Note: the PDK is modified. The flow below ran on ASAP7 with modified .lib files, in which the cells' delays, pin capacitances and power were randomly rescaled. The results are therefore not those of the original ASAP7. The other PDK files (.lef, .gds, wire RC) are unchanged.

==> src/rtl/rr_mux_arbiter.sv <==
`timescale 1ns/1ps
// Round-robin owner selection for a shared N:1 mux with a hold limit,
// registered grant/select and a registered muxed output channel.
module rr_mux_arbiter #(
    parameter  int N        = 4,
    parameter  int WIDTH    = 8,
    parameter  int MAX_HOLD = 8,
    localparam int SELW     = $clog2(N)
) (
    input  logic                 clk,
    input  logic                 rst_n,
    input  logic [N-1:0]         req,
    input  logic [N*WIDTH-1:0]   data_in,
    output logic [N-1:0]         gnt,
    output logic [SELW-1:0]      sel,
    output logic                 out_valid,
    output logic [WIDTH-1:0]     out_data
);

    localparam int HW = (MAX_HOLD > 1) ? $clog2(MAX_HOLD) : 1;
    localparam logic [HW-1:0] HOLD_LAST = HW'(MAX_HOLD - 1);
    localparam logic [N-1:0] ONE = {{(N-1){1'b0}}, 1'b1};

    typedef enum logic {IDLE, BUSY} state_t;

    state_t          state, state_n;
    logic [SELW-1:0] ptr, ptr_n, sel_n, ptr_adv;
    logic [HW-1:0]   hold, hold_n;
    logic [N-1:0]    gnt_n, own;
    logic [SELW:0]   win;

    // Returns {found, index} of the first set bit at or after start, wrapping.
    function automatic logic [SELW:0] pick(
        input logic [N-1:0]    cand,
        input logic [SELW-1:0] start
    );
        logic            found;
        logic [SELW-1:0] idx;
        int              k;
        found = 1'b0;
        idx   = '0;
        for (int i = 0; i < N; i++) begin
            k = (int'(start) + i) % N;
            if (!found && cand[k]) begin
                found = 1'b1;
                idx   = SELW'(k);
            end
        end
        return {found, idx};
    endfunction

    assign own     = ONE << sel;
    assign ptr_adv = (sel == SELW'(N - 1)) ? '0 : sel + SELW'(1);

    always_comb begin
        state_n = state;
        sel_n   = sel;
        ptr_n   = ptr;
        hold_n  = hold;
        win     = '0;
        unique case (state)
            IDLE: begin
                win = pick(req, ptr);
                if (win[SELW]) begin
                    state_n = BUSY;
                    sel_n   = win[SELW-1:0];
                    hold_n  = '0;
                end
            end
            BUSY: begin
                if (!req[sel]) begin
                    ptr_n = ptr_adv;
                    win   = pick(req, ptr_adv);
                    if (win[SELW]) begin
                        sel_n  = win[SELW-1:0];
                        hold_n = '0;
                    end else begin
                        state_n = IDLE;
                    end
                end else if (hold == HOLD_LAST && |(req & ~own)) begin
                    ptr_n  = ptr_adv;
                    win    = pick(req & ~own, ptr_adv);
                    sel_n  = win[SELW-1:0];
                    hold_n = '0;
                end else if (hold != HOLD_LAST) begin
                    hold_n = hold + HW'(1);
                end
            end
            default: state_n = IDLE;
        endcase
        gnt_n = (state_n == BUSY) ? (ONE << sel_n) : '0;
    end

    always_ff @(posedge clk or negedge rst_n) begin
        if (!rst_n) begin
            state <= IDLE;
            sel   <= '0;
            ptr   <= '0;
            hold  <= '0;
            gnt   <= '0;
        end else begin
            state <= state_n;
            sel   <= sel_n;
            ptr   <= ptr_n;
            hold  <= hold_n;
            gnt   <= gnt_n;
        end
    end

    // Only a cycle where the owner still requests moves data.
    always_ff @(posedge clk or negedge rst_n) begin
        if (!rst_n) begin
            out_valid <= 1'b0;
            out_data  <= '0;
        end else begin
            out_valid <= (state == BUSY) && req[sel];
            if ((state == BUSY) && req[sel])
                out_data <= data_in[int'(sel)*WIDTH +: WIDTH];
        end
    end

endmodule

==> config.mk <==
export PLATFORM = asap7
export DESIGN_NAME = rr_mux_arbiter
export DESIGN_NICKNAME = d
export VERILOG_FILES = /design/src/rtl/rr_mux_arbiter.sv
export SDC_FILE = /design/constraint.sdc
export NUM_CORES = 1
export LEC_CHECK = 0
export ABC_AREA = 1
export BC_NLDM_LIB_FILES = /design/modified/asap7sc7p5t_AO_RVT_FF_nldm_211120.lib /design/modified/asap7sc7p5t_INVBUF_RVT_FF_nldm_220122.lib /design/modified/asap7sc7p5t_OA_RVT_FF_nldm_211120.lib /design/modified/asap7sc7p5t_SIMPLE_RVT_FF_nldm_211120.lib /design/modified/asap7sc7p5t_SEQ_RVT_FF_nldm_220123.lib
export BUFFER_PORTS_ARGS = -buffer_cell BUFx2_ASAP7_75t_R
export CAP_MARGIN = 20
export CORE_ASPECT_RATIO = 0.6
export CORE_MARGIN = 1
export CORE_UTILIZATION = 30
export CORNER = BC
export DETAILED_ROUTE_END_ITERATION = 6
export SLEW_MARGIN = 5
export SYNTH_ARGS = -nofsm -noshare
export SYNTH_HDL_FRONTEND = slang
export SYNTH_SLANG_ARGS = --single-unit
==> constraint.sdc <==
# times in ps, capacitances in fF
create_clock -name clk -period 200 [get_ports clk]
set_input_delay 40 -clock clk [delete_from_list [all_inputs] [get_ports clk]]
set_output_delay 40 -clock clk [all_outputs]
set_load 1 [all_outputs]
==> asap7_excerpts/config.mk <==
# Some lines of asap7/config.mk
# A value set with ?= is a default, which the design's own settings replace.
export DONT_USE_CELLS          = *x1p*_ASAP7* *xp*_ASAP7*
export DONT_USE_CELLS          += SDF* ICG*
export PLACE_DENSITY ?= 0.60
export MIN_ROUTING_LAYER       ?= M2
export MIN_CLK_ROUTING_LAYER   ?= M4
export MAX_ROUTING_LAYER       ?= M7
==> asap7_excerpts/tech.lef <==
# Some lines of asap7/lef/asap7_tech_1x_201209.lef
LAYER M1
  TYPE ROUTING ;
  DIRECTION VERTICAL ;
  PITCH 0.036 ;
  WIDTH 0.018 ;
END M1
LAYER M2
  TYPE ROUTING ;
  DIRECTION HORIZONTAL ;
  WIDTH 0.018 ;
  PITCH 0.045 0.036 ;
END M2
LAYER M3
  TYPE ROUTING ;
  DIRECTION VERTICAL ;
  PITCH 0.036 ;
  WIDTH 0.018 ;
END M3
LAYER M4
  TYPE ROUTING ;
  DIRECTION HORIZONTAL ;
  PITCH 0.048 ;
  WIDTH 0.024 ;
END M4
LAYER M5
  TYPE ROUTING ;
  DIRECTION VERTICAL ;
  PITCH 0.048 ;
  WIDTH 0.024 ;
END M5
LAYER M6
  TYPE ROUTING ;
  DIRECTION HORIZONTAL ;
  PITCH 0.064 ;
  WIDTH 0.032 ;
END M6
LAYER M7
  TYPE ROUTING ;
  DIRECTION VERTICAL ;
  PITCH 0.064 ;
  WIDTH 0.032 ;
  TYPE ROUTING ;
  DIRECTION VERTICAL ;
END M7
# Some lines of asap7/lef/asap7sc7p5t_28_R_1x_220121a.lef
SITE asap7sc7p5t
  CLASS CORE ;
  SIZE 0.054 BY 0.270 ;
END asap7sc7p5t
==> asap7_excerpts/setRC.tcl <==
# Some lines of asap7/setRC.tcl
# Resistance in kohm and capacitance in fF, per um of wire. Final timing uses extracted values instead.
set_layer_rc -layer M2 -resistance 4.62311E-02 -capacitance 1.84542E-01
set_layer_rc -layer M3 -resistance 3.63251E-02 -capacitance 1.53955E-01
set_layer_rc -layer M4 -resistance 2.03083E-02 -capacitance 1.89434E-01
set_layer_rc -layer M5 -resistance 1.93005E-02 -capacitance 1.71593E-01
set_layer_rc -layer M6 -resistance 1.18619E-02 -capacitance 1.76146E-01
set_layer_rc -layer M7 -resistance 1.25311E-02 -capacitance 1.47030E-01
set_wire_rc -signal -resistance 3.23151E-02 -capacitance 1.73323E-01
set_wire_rc -clock -resistance 5.13971E-02 -capacitance 1.44549E-01
==> asap7_excerpts/modified/cells.lib <==
/* Modified .lib (not the original ASAP7 values) */
/* An excerpt, not the whole library; the values are the modified ones that the flow read. Cells:
   for some kinds of gate, the type with the most total area after synthesis. Some cells of the
   worst setup path after layout are included. Delay tables are given for some arcs of that path,
   cut to the rows and columns near its slews and loads. Where several tables fit an arc's edges,
   the slowest sets its delay; tables that set no delay on this path are left out. The other tables
   are samples, cut to their first index points. All files have the units and conditions of the
   first. Everything else is left out. */
/* /design/modified/asap7sc7p5t_AO_RVT_FF_nldm_211120.lib (modified) */
library (asap7sc7p5t_AO_RVT_FF_nldm_211120) {
  delay_model : table_lookup;
  capacitive_load_unit (1,ff);
  leakage_power_unit : "1pW";
  time_unit : "1ps";
  voltage_unit : "1V";
  nom_voltage : 0.77;
  lu_table_template (delay_template_7x7_x1) {
    variable_1 : input_net_transition;
    variable_2 : total_output_net_capacitance;
  }
  cell (AO21x1_ASAP7_75t_R) {
    area : 0.08748;
    leakage_power () {
      value : 82.0151;
    }
    pin (Y) {
      direction : output;
      function : "(A1 * A2) + (B)";
      max_capacitance : 46.08;
      timing () {
        related_pin : "A1";
        timing_sense : positive_unate;
        timing_type : combinational;
        cell_rise (delay_template_7x7_x1) {
          index_1 ("5, 10, 20");
          index_2 ("0.72, 1.44, 2.88");
          values ( \
            "14.1513, 16.7619, 21.438", \
            "15.159, 17.7738, 22.4436", \
            "16.8273, 19.49, 24.2095" \
          );
        }
      }
    }
    pin (A1) {
      direction : input;
      capacitance : 0.73781;
      rise_capacitance : 0.73781;
      fall_capacitance : 0.7278;
    }
    pin (A2) {
      direction : input;
      capacitance : 0.754666;
      rise_capacitance : 0.754666;
      fall_capacitance : 0.754461;
    }
    pin (B) {
      direction : input;
      capacitance : 0.755011;
      rise_capacitance : 0.745913;
      fall_capacitance : 0.755011;
    }
  }
}
/* /design/modified/asap7sc7p5t_INVBUF_RVT_FF_nldm_220122.lib (modified) */
library (asap7sc7p5t_INVBUF_RVT_FF_nldm_211120) {
  lu_table_template (delay_template_7x7_x1) {
    variable_1 : input_net_transition;
    variable_2 : total_output_net_capacitance;
  }
  cell (BUFx2_ASAP7_75t_R) {
    area : 0.0729;
    leakage_power () {
      value : 116.551;
    }
    pin (Y) {
      direction : output;
      function : "A";
      max_capacitance : 92.16;
    }
    pin (A) {
      direction : input;
      capacitance : 0.525108;
      rise_capacitance : 0.525108;
      fall_capacitance : 0.524802;
    }
  }
  cell (BUFx6f_ASAP7_75t_R) {
    area : 0.1458;
    pin (Y) {
      direction : output;
      function : "A";
      max_capacitance : 184.32;
      timing () {
        related_pin : "A";
        timing_sense : positive_unate;
        timing_type : combinational;
        cell_rise (delay_template_7x7_x1) {
          index_1 ("20, 40");
          index_2 ("5.76, 11.52, 23.04");
          values ( \
            "16.1501, 18.9285, 24.0829", \
            "19.4951, 22.3431, 27.4958" \
          );
        }
      }
    }
    pin (A) {
      direction : input;
      capacitance : 1.21318;
      rise_capacitance : 1.21318;
      fall_capacitance : 1.20995;
    }
  }
  cell (INVx1_ASAP7_75t_R) {
    area : 0.04374;
    leakage_power () {
      value : 50.8813;
    }
    pin (Y) {
      direction : output;
      function : "!A";
      max_capacitance : 46.08;
      timing () {
        related_pin : "A";
        timing_sense : negative_unate;
        timing_type : combinational;
        cell_rise (delay_template_7x7_x1) {
          index_1 ("5, 10, 20, 40");
          index_2 ("0.72, 1.44, 2.88, 5.76");
          values ( \
            "3.7066, 5.11599, 7.87579, 13.3191", \
            "4.76141, 6.31614, 9.0635, 14.5352", \
            "6.25416, 8.31931, 11.5735, 17.0481", \
            "8.33947, 11.0781, 15.4373, 22.0382" \
          );
        }
      }
    }
    pin (A) {
      direction : input;
      capacitance : 0.765762;
      rise_capacitance : 0.765719;
      fall_capacitance : 0.765762;
    }
  }
}
/* /design/modified/asap7sc7p5t_OA_RVT_FF_nldm_211120.lib (modified) */
library (asap7sc7p5t_OA_RVT_FF_nldm_211120) {
  lu_table_template (delay_template_7x7_x1) {
    variable_1 : input_net_transition;
    variable_2 : total_output_net_capacitance;
  }
  power_lut_template (power_template_7x7_x1) {
    variable_1 : input_transition_time;
    variable_2 : total_output_net_capacitance;
  }
  cell (OAI21x1_ASAP7_75t_R) {
    area : 0.11664;
    leakage_power () {
      value : 115.384;
    }
    pin (Y) {
      direction : output;
      function : "(!A1 * !A2) + (!B)";
      max_capacitance : 46.08;
      timing () {
        related_pin : "A1";
        timing_sense : negative_unate;
        timing_type : combinational;
        cell_rise (delay_template_7x7_x1) {
          index_1 ("10, 20");
          index_2 ("0.72, 1.44, 2.88, 5.76");
          values ( \
            "8.39916, 10.1342, 13.555, 20.2864", \
            "10.7105, 12.8565, 16.5209, 23.3072" \
          );
        }
      }
      internal_power () {
        related_pin : "B";
        when : "(!A1 * A2)";
        rise_power (power_template_7x7_x1) {
          index_1 ("5, 10, 20");
          index_2 ("0.72, 1.44, 2.88");
          values ( \
            "0.228649, 0.23307, 0.239219", \
            "0.223352, 0.22602, 0.231657", \
            "0.223415, 0.22544, 0.227549" \
          );
        }
      }
    }
    pin (A1) {
      direction : input;
      capacitance : 1.43748;
      rise_capacitance : 1.43748;
      fall_capacitance : 1.42091;
    }
    pin (A2) {
      direction : input;
      capacitance : 1.25155;
      rise_capacitance : 1.25003;
      fall_capacitance : 1.25155;
    }
    pin (B) {
      direction : input;
      capacitance : 1.59951;
      rise_capacitance : 1.59879;
      fall_capacitance : 1.59951;
    }
  }
}
/* /design/modified/asap7sc7p5t_SIMPLE_RVT_FF_nldm_211120.lib (modified) */
library (asap7sc7p5t_SIMPLE_RVT_FF_nldm_250407) {
  lu_table_template (delay_template_7x7) {
    variable_1 : input_net_transition;
    variable_2 : total_output_net_capacitance;
  }
  power_lut_template (power_template_7x7) {
    variable_1 : input_transition_time;
    variable_2 : total_output_net_capacitance;
  }
  cell (AND2x2_ASAP7_75t_R) {
    area : 0.08748;
    cell_leakage_power : 84.0783;
    leakage_power () {
      value : 84.0783;
    }
    pin (Y) {
      direction : output;
      function : "(A * B)";
      max_capacitance : 92.16;
    }
    pin (A) {
      direction : input;
      capacitance : 0.644701;
      rise_capacitance : 0.644701;
      fall_capacitance : 0.631829;
    }
    pin (B) {
      direction : input;
      capacitance : 0.657793;
      rise_capacitance : 0.656798;
      fall_capacitance : 0.657793;
    }
  }
  cell (AND3x1_ASAP7_75t_R) {
    area : 0.08748;
    pin (Y) {
      direction : output;
      function : "(A * B * C)";
      max_capacitance : 46.08;
      timing () {
        related_pin : "B";
        timing_sense : positive_unate;
        timing_type : combinational;
        cell_rise (delay_template_7x7) {
          index_1 ("5, 10, 20");
          index_2 ("1.44, 2.88");
          values ( \
            "15.1141, 18.5842", \
            "15.8462, 19.3197", \
            "17.3087, 20.7893" \
          );
        }
      }
    }
    pin (A) {
      direction : input;
      capacitance : 0.744787;
      rise_capacitance : 0.743761;
      fall_capacitance : 0.744787;
    }
    pin (B) {
      direction : input;
      capacitance : 0.69819;
      rise_capacitance : 0.69819;
      fall_capacitance : 0.685455;
    }
    pin (C) {
      direction : input;
      capacitance : 0.735775;
      rise_capacitance : 0.735775;
      fall_capacitance : 0.722165;
    }
  }
  cell (NAND2x1_ASAP7_75t_R) {
    area : 0.08748;
    cell_leakage_power : 94.9296;
    leakage_power () {
      value : 94.9296;
    }
    pin (Y) {
      direction : output;
      function : "(!A) + (!B)";
      max_capacitance : 46.08;
      timing () {
        related_pin : "A";
        timing_sense : negative_unate;
        timing_type : combinational;
        cell_rise (delay_template_7x7) {
          index_1 ("5, 10, 20");
          index_2 ("0.72, 1.44");
          values ( \
            "8.99573, 11.3184", \
            "10.897, 13.2335", \
            "14.2614, 17.0414" \
          );
        }
      }
    }
    pin (A) {
      direction : input;
      capacitance : 1.43504;
      rise_capacitance : 1.43504;
      fall_capacitance : 1.39026;
    }
    pin (B) {
      direction : input;
      capacitance : 1.43713;
      rise_capacitance : 1.43499;
      fall_capacitance : 1.43713;
    }
  }
  cell (NOR2x1_ASAP7_75t_R) {
    area : 0.08748;
    cell_leakage_power : 49.5427;
    leakage_power () {
      value : 49.5427;
    }
    pin (Y) {
      direction : output;
      function : "(!A * !B)";
      max_capacitance : 46.08;
      timing () {
        related_pin : "B";
        timing_sense : negative_unate;
        timing_type : combinational;
        cell_fall (delay_template_7x7) {
          index_1 ("5, 10, 20");
          index_2 ("0.72, 1.44, 2.88, 5.76");
          values ( \
            "4.32344, 5.69098, 8.29575, 13.3641", \
            "5.32031, 6.80424, 9.4344, 14.5349", \
            "6.60772, 8.56987, 11.7077, 16.8835" \
          );
        }
      }
      internal_power () {
        related_pin : "B";
        rise_power (power_template_7x7) {
          index_1 ("5, 10");
          index_2 ("0.72, 1.44");
          values ( \
            "0.49536, 0.506808", \
            "0.482633, 0.492126" \
          );
        }
      }
    }
    pin (A) {
      direction : input;
      capacitance : 1.49253;
      rise_capacitance : 1.44227;
      fall_capacitance : 1.49253;
    }
    pin (B) {
      direction : input;
      capacitance : 1.51274;
      rise_capacitance : 1.51274;
      fall_capacitance : 1.51006;
    }
  }
  cell (OR2x2_ASAP7_75t_R) {
    area : 0.08748;
    cell_leakage_power : 159.131;
    leakage_power () {
      value : 159.131;
    }
    pin (Y) {
      direction : output;
      function : "(A) + (B)";
      max_capacitance : 92.16;
      timing () {
        related_pin : "A";
        timing_sense : positive_unate;
        timing_type : combinational;
        cell_fall (delay_template_7x7) {
          index_1 ("10, 20");
          index_2 ("1.44, 2.88, 5.76, 11.52");
          values ( \
            "16.5597, 18.8429, 22.6567, 29.3731", \
            "18.6381, 20.9223, 24.7318, 31.4605" \
          );
        }
      }
    }
    pin (A) {
      direction : input;
      capacitance : 0.631531;
      rise_capacitance : 0.617662;
      fall_capacitance : 0.631531;
    }
    pin (B) {
      direction : input;
      capacitance : 0.629246;
      rise_capacitance : 0.629246;
      fall_capacitance : 0.628618;
    }
  }
  cell (TIEHIx1_ASAP7_75t_R) {
    area : 0.04374;
    cell_leakage_power : 0.838901;
    leakage_power () {
      value : 0.838901;
    }
    pin (H) {
      direction : output;
      function : "1";
    }
  }
  cell (XNOR2x2_ASAP7_75t_R) {
    area : 0.16038;
    cell_leakage_power : 168.258;
    leakage_power () {
      value : 168.258;
    }
    pin (Y) {
      direction : output;
      function : "(A * B) + (!A * !B)";
      max_capacitance : 92.16;
      timing () {
        related_pin : "A";
        timing_sense : negative_unate;
        timing_type : combinational;
        when : "!B";
        cell_fall (delay_template_7x7) {
          index_1 ("10, 20, 40");
          index_2 ("1.44, 2.88, 5.76");
          values ( \
            "19.3841, 21.3166, 24.5014", \
            "21.175, 23.0991, 26.2843", \
            "23.6059, 25.5303, 28.7096" \
          );
        }
      }
    }
    pin (A) {
      direction : input;
      capacitance : 1.28787;
      rise_capacitance : 1.28024;
      fall_capacitance : 1.28787;
    }
    pin (B) {
      direction : input;
      capacitance : 1.20706;
      rise_capacitance : 1.20706;
      fall_capacitance : 1.09268;
    }
  }
}
/* /design/modified/asap7sc7p5t_SEQ_RVT_FF_nldm_220123.lib (modified) */
library (asap7sc7p5t_SEQ_RVT_FF_nldm_220123) {
  lu_table_template (delay_template_7x7) {
    variable_1 : input_net_transition;
    variable_2 : total_output_net_capacitance;
  }
  power_lut_template (passive_power_template_7x1) {
    variable_1 : input_transition_time;
  }
  cell (DFFASRHQNx1_ASAP7_75t_R) {
    area : 0.37908;
    leakage_power () {
      value : 276.473;
    }
    pin (QN) {
      direction : output;
      function : "IQN";
      max_capacitance : 46.08;
      timing () {
        related_pin : "CLK";
        timing_sense : non_unate;
        timing_type : rising_edge;
        cell_rise (delay_template_7x7) {
          index_1 ("20, 40");
          index_2 ("2.88, 5.76, 11.52");
          values ( \
            "35.8842, 42.7563, 54.4669", \
            "38.6733, 45.5449, 57.2507" \
          );
        }
      }
    }
    pin (CLK) {
      direction : input;
      capacitance : 0.664161;
      rise_capacitance : 0.664161;
      fall_capacitance : 0.663905;
      internal_power () {
        when : "(!D * !RESETN * !SETN * !QN)";
        rise_power (passive_power_template_7x1) {
          index_1 ("5, 10");
          values ( \
            "0.24084, 0.237355" \
          );
        }
      }
    }
    pin (D) {
      direction : input;
      capacitance : 0.822926;
      rise_capacitance : 0.822926;
      fall_capacitance : 0.819075;
    }
    pin (RESETN) {
      direction : input;
      capacitance : 1.05984;
      rise_capacitance : 1.05984;
      fall_capacitance : 1.0564;
    }
    pin (SETN) {
      direction : input;
      capacitance : 1.53709;
      rise_capacitance : 1.53399;
      fall_capacitance : 1.53709;
    }
    ff (IQN,IQNN) {
      clear : "!SETN";
      clocked_on : "CLK";
      next_state : "!D";
      preset : "!RESETN";
    }
  }
}
(results with the modified .lib)
### After elaboration in Yosys (flattened, before gate mapping)

Index checks and enable logic that the tools add are counted.

| word-level totals | value |
|---|---|
| register bits after elaboration | 21 |
| input port bits | 38 |
| output and inout port bits | 15 |
| word-level logic and storage cells | 170 |

| cells by class | value |
|---|---|
| add/subtract/negate cells | 8 |
| $lt $le $gt $ge | 9 |
| equality and inequality tests | 7 |
| shift operators | 3 |
| muxes and demuxes | 98 |
| bitwise logic cells | 9 |
| reduce and logical (&&, ||, !) cells | 29 |

Operators with widths:

| kind | count |
|---|---|
| 1-bit 2-to-1 mux | 57 |
| 2-bit 2-to-1 mux | 19 |
| 32-bit by 6-bit variable part select with 8-bit output | 1 |
| 1-bit binary-select mux with 2-bit select | 13 |
| 3-bit by 4-bit less-than comparator with 1-bit output, second input constant | 6 |
| 3-bit 2-to-1 mux | 5 |
| 2-bit OR reduction | 6 |
| 1-bit logical AND | 11 |
| 1-bit zero test | 9 |
| 2-bit by 3-bit less-than comparator with 1-bit output, second input constant | 3 |
| 2-bit adder, second input constant | 4 |
| 1-bit by 2-bit left shift with 4-bit output, first input constant | 2 |
| 2-bit by 1-bit adder with 2-bit output, second input constant | 3 |
| 1-bit bitwise AND, first input constant | 6 |
| 3-bit one-hot mux with 2 select lines | 1 |
| 4-bit bitwise AND | 1 |
| 4-bit 2-to-1 mux | 1 |
| 2-bit inequality test, second input constant | 2 |
| 4-bit inequality test, second input constant | 1 |
| 4-bit inverter | 1 |
| 2-bit one-hot mux with 2 select lines | 1 |
| 4-bit OR reduction | 1 |
| 3-bit by 1-bit adder with 3-bit output, second input constant | 1 |
| 3-bit == test, second input constant | 1 |
| 7 further kinds | 7 |

### Logic depth before layout (Yosys ltp)

| depth | value |
|---|---|
| depth in word-level cells | 29 |
| mapped depth | 13 |
| mapped depth without buffers | 12 |

### Worst setup path after synthesis

Ideal clock, no wire load.

| timing | value |
|---|---|
| kind | input port to flip-flop |
| from | in req[1] |
| to | reg gnt[2] |
| setup time | 10.5 ps |
| arrival | 186.0 ps |
| path slack | 3.5 ps |
| stages | 11 |
| path buffers | 1 |
| cells stage by stage | BUFx2 > INVx1 > NOR2x1 > NOR3x1 > OAI21x1 > OAI21x1 > NOR2x1 > AND2x2 > OAI21x1 > INVx3 > AND4x1 |

| between the ends | value |
|---|---|
| longest elaborated chain between the ends | 27 |

RTL lines:

| item | line | text |
|---|---|---|
| start: declaration | 12 | `input logic [N-1:0] req,` |
| 4-bit bitwise AND | 80, 82 |  |
| 1-bit binary-select mux with 2-bit select | 44 | `if (!found && cand[k]) begin` |
| 1-bit 2-to-1 mux (implied by the code) | 44 |  |
| 1-bit 2-to-1 mux | 44 |  |
| 1-bit 2-to-1 mux | 80 | `end else if (hold == HOLD_LAST && \|(req & ~own)) begin` |
| 1-bit 2-to-1 mux | 71 | `if (!req[sel]) begin` |
| 1-bit 2-to-1 mux | 61 | `unique case (state)` |
| 1-bit zero test | 44 |  |
| (+13 left out) | n/a |  |
| 2-bit 2-to-1 mux | 44 |  |
| 2-bit 2-to-1 mux | 80 |  |
| 2-bit 2-to-1 mux | 71 |  |
| 2-bit one-hot mux with 2 select lines (*) | 61 |  |
| named net sel_n[1] | 27 | `logic [SELW-1:0] ptr, ptr_n, sel_n, ptr_adv;` |
| 1-bit by 2-bit left shift with 4-bit output (*) | 91 | `gnt_n = (state_n == BUSY) ? (ONE << sel_n) : '0;` |
| 4-bit 2-to-1 mux (*) | 91 |  |
| named net gnt_n[2] | 29 | `logic [N-1:0] gnt_n, own;` |
| end signal: assignment | 106 | `gnt <= gnt_n;` |
| end: declaration | 14 | `output logic [N-1:0] gnt,` |

The timed path passes the listed nets; every way through them passes the cells marked *. The select of a mux whose other input is x is not followed.
A chain may end at the register's enable or synchronous reset.

### Final worst setup path

| timing | value |
|---|---|
| from | reg sel[0] |
| to | reg gnt[1] |

| between the ends | value |
|---|---|
| longest elaborated chain between the ends | 29 |

RTL lines:

| item | line | text |
|---|---|---|
| start: declaration | 15 | `output logic [SELW-1:0] sel,` |
| start signal: assignment | 103 | `sel <= sel_n;` |
| parallel branches: the longest is 28 deep, another holds 2-bit by 1-bit adder with 2-bit output | n/a |  |
| 4-bit 2-to-1 mux (*) | 91 |  |
| named net gnt_n[1] | 29 |  |

Mark *: on every way through the listed nets, which the timed path passes. The select of a mux whose other input is x is not followed.

### The excerpt's cells in the synthesized netlist

Instances and area:

| cell type | count | area (um^2) |
|---|---|---|
| DFFASRHQNx1 | 21 | 7.961 |
| NOR2x1 | 80 | 6.998 |
| OAI21x1 | 35 | 4.082 |
| INVx1 | 34 | 1.487 |
| AND2x2 | 14 | 1.225 |
| AO21x1 | 11 | 0.962 |
| BUFx2 | 11 | 0.802 |
| AND3x1 | 4 | 0.350 |
| XNOR2x2 | 2 | 0.321 |
| NAND2x1 | 3 | 0.262 |
| BUFx6f | 1 | 0.146 |
| OR2x2 | 1 | 0.087 |
| TIEHIx1 | 1 | 0.044 |
| other types (14) | 37 | 4.753 |
| total | 255 | 29.481 |

### Worst setup path after layout, arc by arc

Extracted parasitics: loads include the wires, and delays are computed at the effective capacitance, not at the whole load.

| launch | value |
|---|---|
| kind | flip-flop to flip-flop |
| clock arrival at the launching flip-flop | 40.0 ps |

Arc by arc:

| cell type | arc | edge in and out | wire delay to the input (ps) | input slew (ps) | fanout | output load (fF) | arc delay (ps) | arrival at the output (ps) |
|---|---|---|---|---|---|---|---|---|
| DFFASRHQNx1 | CLK to QN | rise to rise | 0.0 | 21.4 | 3 | 3.49 | 37.4 | 77.4 |
| BUFx6f | A to Y | rise to rise | 0.2 | 22.4 | 7 | 12.27 | 19.3 | 96.9 |
| XNOR2x2 | A to Y | rise to fall | 0.5 | 15.8 | 2 | 2.73 | 22.1 | 119.5 |
| INVx1 | A to Y | fall to rise | 0.1 | 9.3 | 3 | 3.16 | 9.3 | 129.0 |
| NOR2x1 | B to Y | rise to fall | 0.2 | 15.5 | 3 | 4.28 | 13.0 | 142.2 |
| OR2x2 | A to Y | fall to fall | 0.4 | 19.8 | 2 | 3.04 | 21.0 | 163.6 |
| OAI21x1 | A1 to Y | fall to rise | 0.1 | 11.4 | 1 | 2.15 | 12.1 | 175.8 |
| NOR2x1 | B to Y | rise to fall | 0.4 | 17.5 | 1 | 0.83 | 6.5 | 182.7 |
| INVx1 | A to Y | fall to rise | 0.1 | 10.0 | 2 | 2.39 | 8.1 | 190.8 |
| AND3x1 | B to Y | rise to rise | 0.1 | 12.2 | 1 | 1.74 | 16.8 | 207.7 |
| OAI21x1 | A1 to Y | rise to fall | 0.2 | 12.0 | 2 | 3.23 | 11.2 | 219.2 |
| NOR2x1 | B to Y | fall to rise | 0.3 | 19.4 | 1 | 1.16 | 8.0 | 227.4 |

| end of the path | value |
|---|---|
| arrival | 227.6 ps |
| required time | 230.0 ps |
| path slack | 2.4 ps |

(results with the modified .lib)
==> metrics.txt <==
Final Wtd Congestion 0.510; final setup vio count 0; Post-Syn Instances 255; clock-pin slew on the worst setup and hold paths 21 ps; Switch Pwr 1.10 mW; worst skew pair latency 40 ps; crit path DAT 228 ps; xor and xnor fraction of the mapped netlist area 0.0163; dpl hpwl 509 um; FF-to-FF Start sel[0]$_DFF_PN0_; share of cells above drive strength 1 0.369; GRT Total Usage 0.0550; Core Box Area 96.3 um^2; leak pwr 24.1 nW; r2r endpoint gnt[1]$_DFF_PN0_; die width 14.8 um; total number of vias 2,330; RSZ-0062 raised after global routing true; Logic pwr share 0.807; Yosys warning count 1; I/O Buffers 52; simple-gate portion of the synthesized area 0.371; FF-to-FF setup slack 2 ps; I/O pin total 53; Worst slew margin 0.722; Critical Path Start Type flop; Sink Count 21; Slew @ Worst Pin 88.9 ps; Clk pwr share 0.056; M4 WL post-DR 59 um; worst vdd ir 12,700 uV; Req. time, crit path 230 ps; skew final 2.88 ps; post-synthesis cell area 29.5 um^2; fin. max-slew vios 0; Pint 0.753 mW; fraction of the mapped netlist area in adder cells 0; vias in the first global route 2,189; M2 WL 276 um; post-layout min period 198 ps; register area share after synthesis 0.270; CTS tree done; maximum buffer depth of the clock tree 2; pre-CTS WS -1.14 ps; Pwr per Cell Area 48,800 nW/um^2; row count 28; Synth Register Bits 21; largest net degree at the start of global routing 22; post-synthesis async set-or-reset flop share 1.00; post-synthesis compound-gate area fraction 0.226; Detail Route Antenna Nets 0; max-cap violations 0; Seq pwr share 0.136; gr ovfl total 0; Routed wire per std cell 1.51 um; ANT cells 0; status finished clean; Inserted Clock Buffers 3; die area 143 um^2; Worst Setup Path Type reg2reg; DRT iter0 DRCs 30; worst min-delay path category in2async; sw frac 0.594; fin cells 403; drt drc 0; CP max FO 7; setup_tns 0 ps; global-route wire length before repair 992 um; Final Hold Viols 0; Cell variety after synth 27; Area growth, synth to finish 28.8%; drt pass-1 iters 3; final setup margin 2.44 ps; Layout Nets 386; root buf cell BUFx4; post-DR vias/cell 5.78; H-Tree Depth 1; Final Core Density 0.394; Hold Slack 15.7 ps; cells on worst reg2reg path 11; critical path endpoint category flop; Synth Flop Type DFFASRHQNx1; Syn Area/Cell 0.116 um^2; routed length on M3 241 um; fmax 5060 MHz; final period utilization 0.988; die height 9.68 um; Starting Density 0.306; DP Cell Count 393; WL final 609 um; largest family of logic cells by synthesized area simple AND/OR/NAND/NOR gates
[registers in the layout, indices dropped and copies added (netlist names)]
name       count
out_data       8
out_valid      1
sel            2
hold           3
gnt            4
ptr            2
state          1
[synthesized netlist by cell type, types with 2 or more instances]
cell	n	area, um^2
NOR2x1	80	7.00
OAI21x1	35	4.08
INVx1	34	1.49
DFFASRHQNx1	21	7.96
AND2x2	14	1.22
AO21x1	11	0.962
BUFx2	11	0.802
NOR3x1	8	1.28
OA22x2	8	1.17
AND3x1	4	0.350
AND4x1	3	0.306
BUFx3	3	0.262
INVx2	3	0.175
NAND2x1	3	0.262
AND2x4	2	0.292
INVx3	2	0.146
OA21x2	2	0.204
XNOR2x2	2	0.321
[per-layer routing]
| metal | up-vias | part of all wire | global-route usage |
|---|---|---|---|
| M2 | 1225 | 0.45 | 0.140 |
| M3 | 112 | 0.40 | 0.0863 |
| M4 | 37 | 0.097 | 0.0230 |
| M7 | - | 0 | 0 |
| M1 | 956 | - | - |
| M5 | 0 | 0.053 | 0.0218 |
| M6 | 0 | 0 | 0 |
[critical path, cell delays in order (launching register included)]
cell	delay [ps]
DFFASRHQNx1	37
BUFx6f	19
XNOR2x2	22
INVx1	9
NOR2x1	13
OR2x2	21
OAI21x1	12
NOR2x1	7
INVx1	8
AND3x1	17
OAI21x1	11
NOR2x1	8
[stage by stage]
step	power [mW]	area (um^2)
finish	1.85	38.0
global placement	1.69	36.7
CTS	1.82	37.3
detailed placement	1.70	36.7
global route	1.94	38.0
floorplan	1.46	30.4
[how the worst max path moves through the flow]
stage / start / to / depth (start not counted)
2_1_floorplan: req[1] / gnt[2]$_DFF_PN0_ / 11
3_3_place_gp: sel[0]$_DFF_PN0_ / gnt[1]$_DFF_PN0_ / 12
3_5_place_dp: sel[0]$_DFF_PN0_ / gnt[1]$_DFF_PN0_ / 12
4_1_cts: sel[0]$_DFF_PN0_ / sel[0] / 4
5_1_grt: sel[0]$_DFF_PN0_ / gnt[1]$_DFF_PN0_ / 11
6_report: sel[0]$_DFF_PN0_ / gnt[1]$_DFF_PN0_ / 11
[layout make-up]
type,count,area [um^2]
tie cells,21,0.919
repair buffers,85,7.00
fillers,498,58.4
well taps,56,1.63
clock buffers,3,0.306
inverters,39,1.84
multi-input cells,177,18.3
flip-flops and latches,21,7.96
clock inverters,1,0.0729
[placed cells by master, fill, tap and decap left out, types with 4 or more instances in the layout]
master | netlist | routed
BUFx2 | 11 | 52
BUFx3 | 3 | 27
AND2x2 | 14 | 14
OA22x2 | 8 | 8
INVx1 | 34 | 34
TIEHIx1 | 1 | 21
NOR2x1 | 80 | 77
NOR2x2 | 1 | 4
NOR3x1 | 8 | 8
BUFx6f | 1 | 5
AO21x1 | 11 | 11
AND3x1 | 4 | 4
DFFASRHQNx1 | 21 | 21
OAI21x1 | 35 | 35
[cell families after synthesis]
kind of cell | count (synthesis)
AOI/OAI and AO/OA | 58
xor gates and xnor gates | 3
buffers and inverters | 56
DFF | 21
other | 1
and+or+nand+nor | 116
[power groups by stage]
| stage | Clock [mW] | Combinational (mW) | Sequential [mW] |
|---|---|---|---|
| 4_1_cts | 0.107 | 1.46 | 0.254 |
| 3_5_place_dp | 0 | 1.44 | 0.260 |
| 6_report | 0.105 | 1.50 | 0.253 |
| 3_3_place_gp | 0 | 1.43 | 0.259 |
| 5_1_grt | 0.112 | 1.57 | 0.256 |
| 2_1_floorplan | 0 | 1.22 | 0.232 |
[what timing repair did]
item,CTS,global route
setup endpoints to repair,2,5
gates resized for setup,1,7
hold buffers,0,0
cloned,0,1
setup buffers,1,4
pin swaps,0,6
Power figures use the tool's default switching activity.
